<file path="src/rtl/uart_frame_tx.sv">
// uart_frame_tx: serializes one BYTES-wide frame as consecutive 8N1 UART characters,
// byte 0 first, each character LSB first, CLKS_PER_BIT clocks per bit.
module uart_frame_tx #(
    parameter int unsigned CLKS_PER_BIT = 434,
    parameter int unsigned BYTES        = 8
) (
    input  logic                 clk,
    input  logic                 reset,
    input  logic [8*BYTES-1:0]   frame_data,
    input  logic                 frame_valid,
    output logic                 frame_ready,
    output logic                 uart_tx,
    output logic                 busy,
    output logic                 tx_done
);

    localparam int unsigned FRAME_W = 8 * BYTES;
    localparam int unsigned CNT_W   = (CLKS_PER_BIT > 1) ? $clog2(CLKS_PER_BIT) : 1;
    localparam int unsigned BYTE_W  = (BYTES > 1) ? $clog2(BYTES) : 1;

    localparam logic [CNT_W-1:0]  CNT_LAST  = CNT_W'(CLKS_PER_BIT - 1);
    localparam logic [BYTE_W-1:0] BYTE_LAST = BYTE_W'(BYTES - 1);

    typedef enum logic [1:0] {
        IDLE  = 2'd0,
        START = 2'd1,
        DATA  = 2'd2,
        STOP  = 2'd3
    } state_t;

    state_t              state, state_nxt;
    logic [CNT_W-1:0]    baud_cnt, baud_cnt_nxt;
    logic [2:0]          bit_idx, bit_idx_nxt;
    logic [BYTE_W-1:0]   byte_idx, byte_idx_nxt;
    logic [FRAME_W-1:0]  shreg, shreg_nxt;
    logic                uart_tx_nxt;
    logic                busy_nxt;
    logic                tx_done_nxt;
    logic                bit_end;

    // Ready is a direct decode of the idle state so a frame can be taken in the tx_done cycle
    assign frame_ready = (state == IDLE);
    assign bit_end     = (baud_cnt == CNT_LAST);

    // State, datapath and registered line outputs
    always_ff @(posedge clk) begin
        if (reset) begin
            state    <= IDLE;
            baud_cnt <= '0;
            bit_idx  <= '0;
            byte_idx <= '0;
            shreg    <= '0;
            uart_tx  <= 1'b1;
            busy     <= 1'b0;
            tx_done  <= 1'b0;
        end else begin
            state    <= state_nxt;
            baud_cnt <= baud_cnt_nxt;
            bit_idx  <= bit_idx_nxt;
            byte_idx <= byte_idx_nxt;
            shreg    <= shreg_nxt;
            uart_tx  <= uart_tx_nxt;
            busy     <= busy_nxt;
            tx_done  <= tx_done_nxt;
        end
    end

    // Next-state, counters, and the line level for the upcoming cycle
    always_comb begin
        state_nxt    = state;
        baud_cnt_nxt = baud_cnt;
        bit_idx_nxt  = bit_idx;
        byte_idx_nxt = byte_idx;
        shreg_nxt    = shreg;
        tx_done_nxt  = 1'b0;
        uart_tx_nxt  = 1'b1;
        busy_nxt     = 1'b0;

        case (state)
            IDLE: begin
                baud_cnt_nxt = '0;
                bit_idx_nxt  = '0;
                byte_idx_nxt = '0;
                if (frame_valid) begin
                    shreg_nxt = frame_data;
                    state_nxt = START;
                end
            end
            START: begin
                if (bit_end) begin
                    baud_cnt_nxt = '0;
                    bit_idx_nxt  = '0;
                    state_nxt    = DATA;
                end else begin
                    baud_cnt_nxt = baud_cnt + CNT_W'(1);
                end
            end
            DATA: begin
                if (bit_end) begin
                    baud_cnt_nxt = '0;
                    if (bit_idx == 3'd7) begin
                        bit_idx_nxt = '0;
                        state_nxt   = STOP;
                    end else begin
                        bit_idx_nxt = bit_idx + 3'd1;
                    end
                end else begin
                    baud_cnt_nxt = baud_cnt + CNT_W'(1);
                end
            end
            STOP: begin
                if (bit_end) begin
                    baud_cnt_nxt = '0;
                    bit_idx_nxt  = '0;
                    if (byte_idx == BYTE_LAST) begin
                        byte_idx_nxt = '0;
                        tx_done_nxt  = 1'b1;
                        state_nxt    = IDLE;
                    end else begin
                        byte_idx_nxt = byte_idx + BYTE_W'(1);
                        shreg_nxt    = shreg >> 8;
                        state_nxt    = START;
                    end
                end else begin
                    baud_cnt_nxt = baud_cnt + CNT_W'(1);
                end
            end
            default: begin
                state_nxt = IDLE;
            end
        endcase

        // Line level follows the state being entered so uart_tx stays a plain register
        case (state_nxt)
            START:   uart_tx_nxt = 1'b0;
            DATA:    uart_tx_nxt = shreg_nxt[bit_idx_nxt];
            default: uart_tx_nxt = 1'b1;
        endcase

        busy_nxt = (state_nxt != IDLE);
    end

endmodule

</file>
<file path="config.mk">
export PLATFORM = asap7
export DESIGN_NAME = uart_frame_tx
export DESIGN_NICKNAME = d
export VERILOG_FILES = /design/src/rtl/uart_frame_tx.sv
export SDC_FILE = /design/constraint.sdc
export NUM_CORES = 1
export LEC_CHECK = 0
export BUFFER_PORTS_ARGS = -buffer_cell BUFx2_ASAP7_75t_R
export CAP_MARGIN = 20
export CORE_ASPECT_RATIO = 0.9
export CORE_MARGIN = 1.5
export CORE_UTILIZATION = 60
export CORNER = BC
export DETAILED_ROUTE_END_ITERATION = 10
export PLACE_DENSITY = 0.84
export SYNTH_ARGS = -nofsm -noshare
export SYNTH_HDL_FRONTEND = slang
export SYNTH_SLANG_ARGS = --single-unit
</file>
<file path="constraint.sdc">
# times in ps, capacitances in fF
create_clock -name clk -period 500 [get_ports clk]
set_input_delay 100 -clock clk [delete_from_list [all_inputs] [get_ports clk]]
set_output_delay 100 -clock clk [all_outputs]
set_load 2 [all_outputs]
</file>
==> results_dict.tcl, run 1 <==
set metrics [dict create \
    seq_area_sq_um 24.5 \
    clkTransAtPathRegs_ps 19 \
    drc 0 \
    clkPwrFrac_pct 39.4 \
    grt_max_degree 53 \
    ys_async_sr_fraction_pct 0 \
    cap_viol_max_count 0 \
    synthDistinctLibCells 33 \
    critPathLaunchType "flip-flop" \
    diodes 0 \
    multi_input_area_sq_um 34.8 \
    dpl-instance-area_sq_um 67.8 \
    slew_headroom_pct 46.9 \
    cp.depth 7 \
    grt_first_pass_wirelength_um 1880 \
    synth-main-ff-cell "DFFHQNx1" \
    rr_endpoint "shreg[54]" \
    slowest_stage "OR3x1" \
    p_sw_uw 142 \
    cts.sinks 84 \
    tightest_slew_ps 170 \
    syn_inst 482 \
    finalCriticalPeriod_ps 309 \
    leakage_uw 0.0442 \
    worstHoldPathType "flip-flop to flip-flop" \
    viasPerCell 7.04 \
    synth_compound_area_share_pct 24.6 \
    peakVddDrop_uv 5210 \
    finalCritPeriodShare_pct 61.8 \
    synth_common_cells "98 x OA21x2, 84 x DFFHQNx1, 74 x NAND2x1" \
    fillers 524 \
    total_power_uw 597 \
    worstSetupPathType "flip-flop to flip-flop" \
    tns_ps 0 \
    track_usage_pct 7.89 \
    highest_layer "M5" \
    areaGrowthSynthToFinish_pct 13.0 \
    r2r_slack_ps 191 \
    ys_seq_area_share_pct 39.3 \
    synth-adder-area-share_pct 0 \
    pre_cts_slack_ps 179 \
    grt.overflow.total 0 \
    cts_hold_buf 0 \
    swShare_pct 23.8 \
    setup_viol_count_final 0 \
    dr_wl_m3_um 536 \
    power.density_nw_per_um2 8470 \
    grt_pass1_vias 4079 \
    numCtsBuffers 9 \
    yosys-top-cells-area "DFFHQNx1 39%, OA21x2 16%, NAND2x1 10%, NOR2x1 8.8%, BUFx2 3.3%" \
    crit_buf_inv 1 \
    pwr-share-comb_pct 14.8 \
    utilization_pct 69.8 \
    wl_um 1140 \
    cp_common_cell "OA21x2" \
    place_congestion 0.532 \
    maxSlewViolCount 0 \
    rr_worst_depth 7 \
    crit_family "simple AND/OR/NAND/NOR gates" \
    die_area_sq_um 174 \
    wl_m2_um 469 \
    syn-num-nets 549 \
    dp_hpwl_um 808 \
    grt_setup_unrepaired "false" \
    endpoint "shreg[54]" \
    r2r-start "baud_cnt[4]" \
    num_vias 4310 \
    numPortBuffers 70 \
    clockRootBuffer "BUFx4" \
    p_seq_share_pct 45.9 \
    crit_path_end_kind "flip-flop" \
    ys_seq_elements 84 \
    fmax_mhz 3240 \
    synth-xor-area-share_pct 1.03 \
    synth_most_common_cell "OA21x2" \
    cts_tree "built" \
    cp_data_arrival_time_ps 343 \
    first_iter_violations 78 \
    synth.top_cell.area_share_pct 39.3 \
    crit_chain "OR2x2 > OR5x1 > OR3x1 > BUFx12f > OA21x2 > OA21x2 > NOR2x1" \
    final_area_sq_um 70.5 \
    ios 71 \
    start_util_pct 61.7 \
    crit_fanout 27 \
    die_h_um 12.7 \
    postRouteAntennaNets 0 \
    status "finished, final reports clean" \
    firstDrtPassIters 2 \
    synth.avg_cell_area_sq_um 0.129 \
    m4WireLength_um 98 \
    htreeDepth 3 \
    cts_resized 0 \
    worstPathRequired_ps 534 \
    worst_setup_path_startpoint "baud_cnt[4]" \
    fin_nets 604 \
    clock_path_buffers 2 \
    core_area_sq_um 101 \
    avgRoutedWirePerCell_um 1.87 \
    synth_simple_gate_area_share_pct 30.2 \
    yosys_warnings 1 \
    cp_slowest_stage_delay_ps 74 \
    cts_setup_buffers 0 \
    fin_ws_ps 191 \
    die_w_um 13.7 \
    clock_skew_ps 3.46 \
    synth_comb_area_leader "simple AND/OR/NAND/NOR gates" \
    syn_area_sq_um 62.4 \
    placementRows 35 \
    synth_top_area_cell "DFFHQNx1" \
    drive_above_1_share_pct 40.2 \
    hold_violations 0 \
    clock_latency_ps 48 \
    p_int_uw 455 \
]
## how the worst min path moves through the flow
stage              start   endpoint  slack (ps)  depth (start not counted)
2_1_floorplan  shreg[56]  shreg[56]          43                          2
3_3_place_gp   shreg[61]  shreg[61]          44                          2
3_5_place_dp   shreg[61]  shreg[61]          44                          2
4_1_cts        shreg[61]  shreg[61]          45                          2
5_1_grt        shreg[57]  shreg[57]          46                          2
6_report       shreg[61]  shreg[61]          45                          2
## flip-flops by register name (all words and copies together), names as in the netlist
register	cells
bit_idx	3
shreg	64
byte_idx	3
tx_done	1
uart_tx	1
baud_cnt	9
busy	1
state	2
## logic make-up (layout without fill, tap and decap cells)
group                     Yosys count  count (layout)
and+or+nand+nor                   206             206
AOI/OAI and AO/OA                 140             140
DFF                                84              84
buffers and inverters              48             108
xor gates and xnor gates            4               4
## stage by stage
step           hold slack (ps)  cells
2_1_floorplan             43.3    482
3_5_place_dp              44.2    596
4_1_cts                   44.7    612
5_1_grt                   45.8    612
3_3_place_gp              44.2    595
6_report                  44.7    612
## power groups by stage
stage,Combinational [uW],Clock [uW],Sequential [uW]
5_1_grt,92.0,243,274
6_report,88.2,235,274
3_5_place_dp,87.8,0,284
4_1_cts,88.2,235,274
2_1_floorplan,71.4,0,282
3_3_place_gp,86.9,0,284
## worst min-delay path, stage by stage, from the launching register on
cell      delay (ps)
DFFHQNx1          38
OR3x1             13
AOI21x1            6
## cells in the final DEF, fill, tap and decap left out, types with 4 or more instances in the layout
| cell type | Yosys | final |
|---|---|---|
| AO211x2 | 4 | 4 |
| BUFx2 | 28 | 70 |
| OA21x2 | 98 | 98 |
| AND5x1 | 6 | 6 |
| DFFHQNx1 | 84 | 84 |
| NOR2x1 | 63 | 63 |
| OR3x1 | 22 | 22 |
| AND2x2 | 5 | 5 |
| OR4x1 | 9 | 9 |
| AOI21x1 | 14 | 14 |
| OR2x2 | 4 | 4 |
| NAND2x1 | 74 | 74 |
| AND3x1 | 13 | 12 |
| AO21x1 | 11 | 11 |
| BUFx4 | 0 | 9 |
| INVx1 | 18 | 18 |
| OA211x2 | 5 | 5 |
## routing by layer
metal  up-vias  GRT usage, %
M7           -             0
M6           0             0
M5           0          2.34
M4          48          2.50
M3         219          15.0
M2        2286          18.7
M1        1757             -
## final cells by class
type	instances	share of cell area, %
Timing Repair Buffer	74	7.98
Multi-Input combinational cell	350	49.4
Tap cell	70	2.89
Inverter	18	1.12
Clock buffer	14	3.66
Sequential cell	84	34.7
Clock inverter	2	0.207
No activity file was read; power rests on OpenSTA's default activity.
==> run 2: changes to the inputs <==
--- a/config.mk
+++ b/config.mk
@@ -9,10 +9,10 @@
 export CAP_MARGIN = 20
 export CORE_ASPECT_RATIO = 0.9
 export CORE_MARGIN = 1.5
-export CORE_UTILIZATION = 60
+export CORE_UTILIZATION = 52
 export CORNER = BC
 export DETAILED_ROUTE_END_ITERATION = 10
-export PLACE_DENSITY = 0.84
+export PLACE_DENSITY = 0.78
 export SYNTH_ARGS = -nofsm -noshare
 export SYNTH_HDL_FRONTEND = slang
 export SYNTH_SLANG_ARGS = --single-unit
==> constraint.sdc (replaced) <==
# times in ps, capacitances in fF
create_clock -name clk -period 260 [get_ports clk]
set_input_delay 52 -clock clk [delete_from_list [all_inputs] [get_ports clk]]
set_output_delay 52 -clock clk [all_outputs]
set_load 2 [all_outputs]
==> results_dict.tcl, run 2 (synthesis results as in run 1) <==
set metrics [dict create \
    status "finished, final reports clean" \
    clock_latency_ps 49 \
    crit_path_end_kind "flip-flop" \
    worstHoldPathType "input pin to flip-flop" \
    start_util_pct 52.9 \
    leakage_uw 0.0446 \
    clock_path_buffers 2 \
    peakVddDrop_uv 6170 \
    diodes 0 \
    hold_violations 0 \
    num_vias 4296 \
    critPathLaunchType "flip-flop" \
    layout_commonest_cell "OA21x2" \
    final_cell_mix "98 x OA21x2, 84 x DFFHQNx1, 74 x NAND2x1" \
    p_sw_uw 275 \
    finalCriticalPeriod_ps 248 \
    core_area_sq_um 118 \
    grt_pass1_vias 4068 \
    top_regs "shreg x64, baud_cnt x9" \
    largest_register_ffs 64 \
    ios 71 \
    htreeDepth 3 \
    top_register "shreg" \
    seq_area_sq_um 24.5 \
    cts_tree "built" \
    cts_setup_buffers 0 \
    placementRows 38 \
    clock_skew_ps 3.23 \
    worstPathRequired_ps 296 \
    p_seq_share_pct 48.0 \
    numPortBuffers 70 \
    fillers 614 \
    track_usage_pct 7.29 \
    dp_hpwl_um 816 \
    drc 0 \
    fin_nets 612 \
    cts.sinks 84 \
    first_iter_violations 108 \
    pwr-share-comb_pct 15.5 \
    numCtsBuffers 9 \
    power.density_nw_per_um2 15500 \
    areaGrowthSynthToFinish_pct 13.8 \
    multi_input_area_sq_um 34.8 \
    grt_max_degree 50 \
    slew_headroom_pct 64.9 \
    die_h_um 13.4 \
    clkPwrFrac_pct 36.5 \
    crit_fanout 41 \
    r2r_slack_ps 12 \
    dp.cells 610 \
    die_w_um 14.5 \
    rr_worst_depth 6 \
    clkTransAtPathRegs_ps 20 \
    cts_hold_buf 0 \
    cp_data_arrival_time_ps 284 \
    maxSlewViolCount 0 \
    worst_setup_path_startpoint "byte_idx[0]" \
    avgRoutedWirePerCell_um 1.81 \
    setup_viol_count_final 0 \
    grt_setup_unrepaired "false" \
    drive_above_1_share_pct 41.1 \
    tns_ps 0 \
    r2r-start "byte_idx[0]" \
    stdcell_count 626 \
    endpoint "shreg[46]" \
    grt.overflow.total 0 \
    tightest_slew_ps 112 \
    grt_first_pass_wirelength_um 1870 \
    firstDrtPassIters 4 \
    viasPerCell 6.86 \
    rr_endpoint "shreg[46]" \
    swShare_pct 25.0 \
    place_congestion 0.524 \
    p_int_uw 823 \
    total_power_uw 1100 \
    wl_um 1140 \
    worstSetupPathType "flip-flop to flip-flop" \
    finalCritPeriodShare_pct 95.4 \
    cap_viol_max_count 0 \
    die_area_sq_um 195 \
    postRouteAntennaNets 0 \
    fmax_mhz 4030 \
    cts_resized 0 \
    clockRootBuffer "BUFx4" \
]
[run 2: changes by cell type in the layout (fill, tap and decap cells not counted)]
cell	before	now
BUFx24	3	2
BUFx12f	1	0
BUFx6f	0	3
INVx5	0	1
BUFx2	70	71
BUFx3	3	9
BUFx4f	1	0
[run 2: final cells by class]
cell class / instances / share of cell area (%)
multi-input cells: 350 / 49.1
well taps: 76 / 3.12
inverters: 18 / 1.11
repair buffers: 82 / 8.91
clock inverters: 3 / 0.349
flip-flops and latches: 84 / 34.5
clock buffers: 13 / 2.96
[run 2: power groups by stage]
stage | sequential (uW) | clock (uW) | combinational (uW)
floorplan | 542 | 0 | 137
global placement | 545 | 0 | 168
detailed placement | 546 | 0 | 170
CTS | 527 | 403 | 170
global route | 528 | 416 | 178
finish | 527 | 401 | 170
[run 2: layer usage]
layer	up-vias	track usage, %	wire (um)
M3	241	12.7	491
M7	-	0	0
M1	1773	-	-
M5	0	2.54	49
M6	0	0	0
M4	45	3.94	124
M2	2237	16.8	470
[run 2: worst min-delay path by stage]
stage | start | end | slack [ps] | cells after the start
floorplan | shreg[56] | shreg[56] | 43 | 2
global placement | shreg[61] | shreg[61] | 44 | 2
detailed placement | shreg[62] | shreg[62] | 44 | 2
CTS | frame_data[60] | shreg[60] | 16 | 3
global route | frame_data[61] | shreg[61] | 14 | 3
finish | frame_data[56] | shreg[56] | 17 | 3
[run 2: stage by stage]
stage          instance area (sq um)  utilization, %  worst slack (ps)  hold WS, ps
4_1_cts                         71.0            60.2              16.0         16.2
2_1_floorplan                   62.4               -              17.4         43.3
5_1_grt                         71.0            60.2              4.65         14.4
6_report                        71.0            60.2              11.9         16.9
3_3_place_gp                    68.7            58.2              16.9         44.1
3_5_place_dp                    68.7            58.2              14.8         44.1
[run 2: critical path, cell delays in order (launching register included)]
cell	delay, ps
DFFHQNx1	52
OR3x1	34
AND5x2	33
AO21x1	28
BUFx3	40
OA21x2	30
NOR2x1	7
==> run 3: changes to the inputs <==
--- a/config.mk
+++ b/config.mk
@@ -7,12 +7,14 @@
 export LEC_CHECK = 0
 export BUFFER_PORTS_ARGS = -buffer_cell BUFx2_ASAP7_75t_R
 export CAP_MARGIN = 20
+export CELL_PAD_IN_SITES_DETAIL_PLACEMENT = 1
+export CELL_PAD_IN_SITES_GLOBAL_PLACEMENT = 1
 export CORE_ASPECT_RATIO = 0.9
 export CORE_MARGIN = 1.5
-export CORE_UTILIZATION = 52
+export CORE_UTILIZATION = 41
 export CORNER = BC
 export DETAILED_ROUTE_END_ITERATION = 10
-export PLACE_DENSITY = 0.78
+export PLACE_DENSITY = 0.77
 export SYNTH_ARGS = -nofsm -noshare
 export SYNTH_HDL_FRONTEND = slang
 export SYNTH_SLANG_ARGS = --single-unit
==> results_dict.tcl, run 3 (synthesis results as in run 1) <==
set metrics [dict create \
    die_area_sq_um 235 \
    critPathLaunchType "flip-flop" \
    crit_chain "OR3x1 > AND5x2 > AO21x1 > BUFx4 > OA21x2 > NOR2x1" \
    dp_hpwl_um 904 \
    finalCritPeriodShare_pct 98.8 \
    peakVddDrop_uv 3880 \
    clock_latency_ps 49 \
    tightest_slew_ps 119 \
    num_vias 4315 \
    track_usage_pct 6.58 \
    status "finished, final reports clean" \
    maxSlewViolCount 0 \
    firstDrtPassIters 4 \
    cp_data_arrival_time_ps 292 \
    place_congestion 0.561 \
    clkTransAtPathRegs_ps 20 \
    setup_viol_count_final 0 \
    grt_first_pass_wirelength_um 2050 \
    avgRoutedWirePerCell_um 1.97 \
    cts_tree "built" \
    utilization_pct 48.3 \
    fin_nets 612 \
    worstPathRequired_ps 295 \
    min_from "frame_data[58]" \
    areaGrowthSynthToFinish_pct 13.7 \
    p_seq_share_pct 50.0 \
    cp_slowest_stage_delay_ps 53 \
    swShare_pct 26.2 \
    die_w_um 16.0 \
    slew_headroom_pct 62.7 \
    grt_setup_unrepaired "false" \
    r2r-start "byte_idx[0]" \
    layout_commonest_cell "OA21x2" \
    crit_fanout 48 \
    hold_violations 0 \
    pwr-share-comb_pct 16.2 \
    grt_max_degree 61 \
    viasPerCell 6.81 \
    total_power_uw 1050 \
    drc 0 \
    clockRootBuffer "BUFx4" \
    tns_ps 0 \
    clock_path_buffers 2 \
    core_area_sq_um 147 \
    worstSetupPathType "flip-flop to flip-flop" \
    placementRows 42 \
    clkPwrFrac_pct 33.8 \
    finalCriticalPeriod_ps 257 \
    fmax_mhz 3890 \
    cts_setup_buffers 0 \
    crit_buf_inv 1 \
    rr_worst_depth 6 \
    worst_setup_path_startpoint "byte_idx[0]" \
    wl_um 1250 \
    cp.depth 6 \
    final_cell_mix "98 x OA21x2, 84 x DFFHQNx1, 74 x NAND2x1" \
    cap_viol_max_count 0 \
    cts_resized 0 \
    p_int_uw 778 \
    top_regs "shreg x64, baud_cnt x9" \
    top_register "shreg" \
    cts_hold_buf 0 \
    htreeDepth 3 \
    numCtsBuffers 9 \
    crit_family "simple AND/OR/NAND/NOR gates" \
    first_iter_violations 102 \
    drive_above_1_share_pct 41.3 \
    worstHoldPathType "input pin to flip-flop" \
    numPortBuffers 70 \
    holdPathStages 3 \
    diodes 0 \
    leakage_uw 0.0443 \
    cts.sinks 84 \
    largest_register_ffs 64 \
    power.density_nw_per_um2 14900 \
    postRouteAntennaNets 0 \
    crit_path_end_kind "flip-flop" \
    start_util_pct 42.5 \
    grt_pass1_vias 4237 \
    ios 71 \
    clock_skew_ps 3.91 \
    p_sw_uw 276 \
    grt.overflow.total 0 \
    die_h_um 14.7 \
    slowest_stage "DFFHQNx1" \
]
-- run 3: cell types whose count changed in the layout (fill, tap and decap cells not counted), sizes merged --
| cell | change |
|---|---|
| BUF | -1 |
| INV | +1 |
-- run 3: layer usage --
layer  wire [um]  part of all wire [%]  GRT usage, %  vias to the layer above
M4            82                   6.6          2.14                       44
M7             0                     0             0                        -
M2           564                    45          15.7                     2328
M3           555                    44          11.9                      170
M6             0                     0             0                        0
M5            46                   3.7          2.44                        0
M1             -                     -             -                     1773
-- run 3: final cells by class --
cell class,count,area [sq um]
clock inverters,4,0.321
multi-input cells,350,34.9
fillers,983,76.0
repair buffers,82,6.34
flip-flops and latches,84,24.5
well taps,84,2.45
inverters,18,0.787
clock buffers,12,1.71
-- run 3: power by group through the flow --
stage | logic [uW] | clock network, uW | registers (uW)
floorplan | 137 | 0 | 542
global route | 179 | 377 | 528
finish | 171 | 356 | 527
CTS | 171 | 362 | 527
global placement | 169 | 0 | 545
detailed placement | 171 | 0 | 546
-- run 3: tightest hold or removal path, stage by stage --
cell and delay [ps]:
BUFx2 11, NAND2x1 9, AOI21x1 7
-- run 3: worst paths after layout --
kind,endpoint,slack [ps]
setup reg to reg,shreg[52],3
hold / removal,shreg[58],18
hold reg to reg,shreg[62],45
setup / recovery,shreg[52],3
-- run 3: metrics by stage --
stage	worst slack [ps]	cells	hold WS, ps	cell area [sq um]
6_report	3.24	634	17.6	71.0
5_1_grt	1.87	634	14.8	71.0
4_1_cts	11.5	634	16.2	70.9
3_5_place_dp	13.5	618	44.6	68.9
3_3_place_gp	17.4	618	44.2	68.9
2_1_floorplan	17.4	482	43.3	62.4
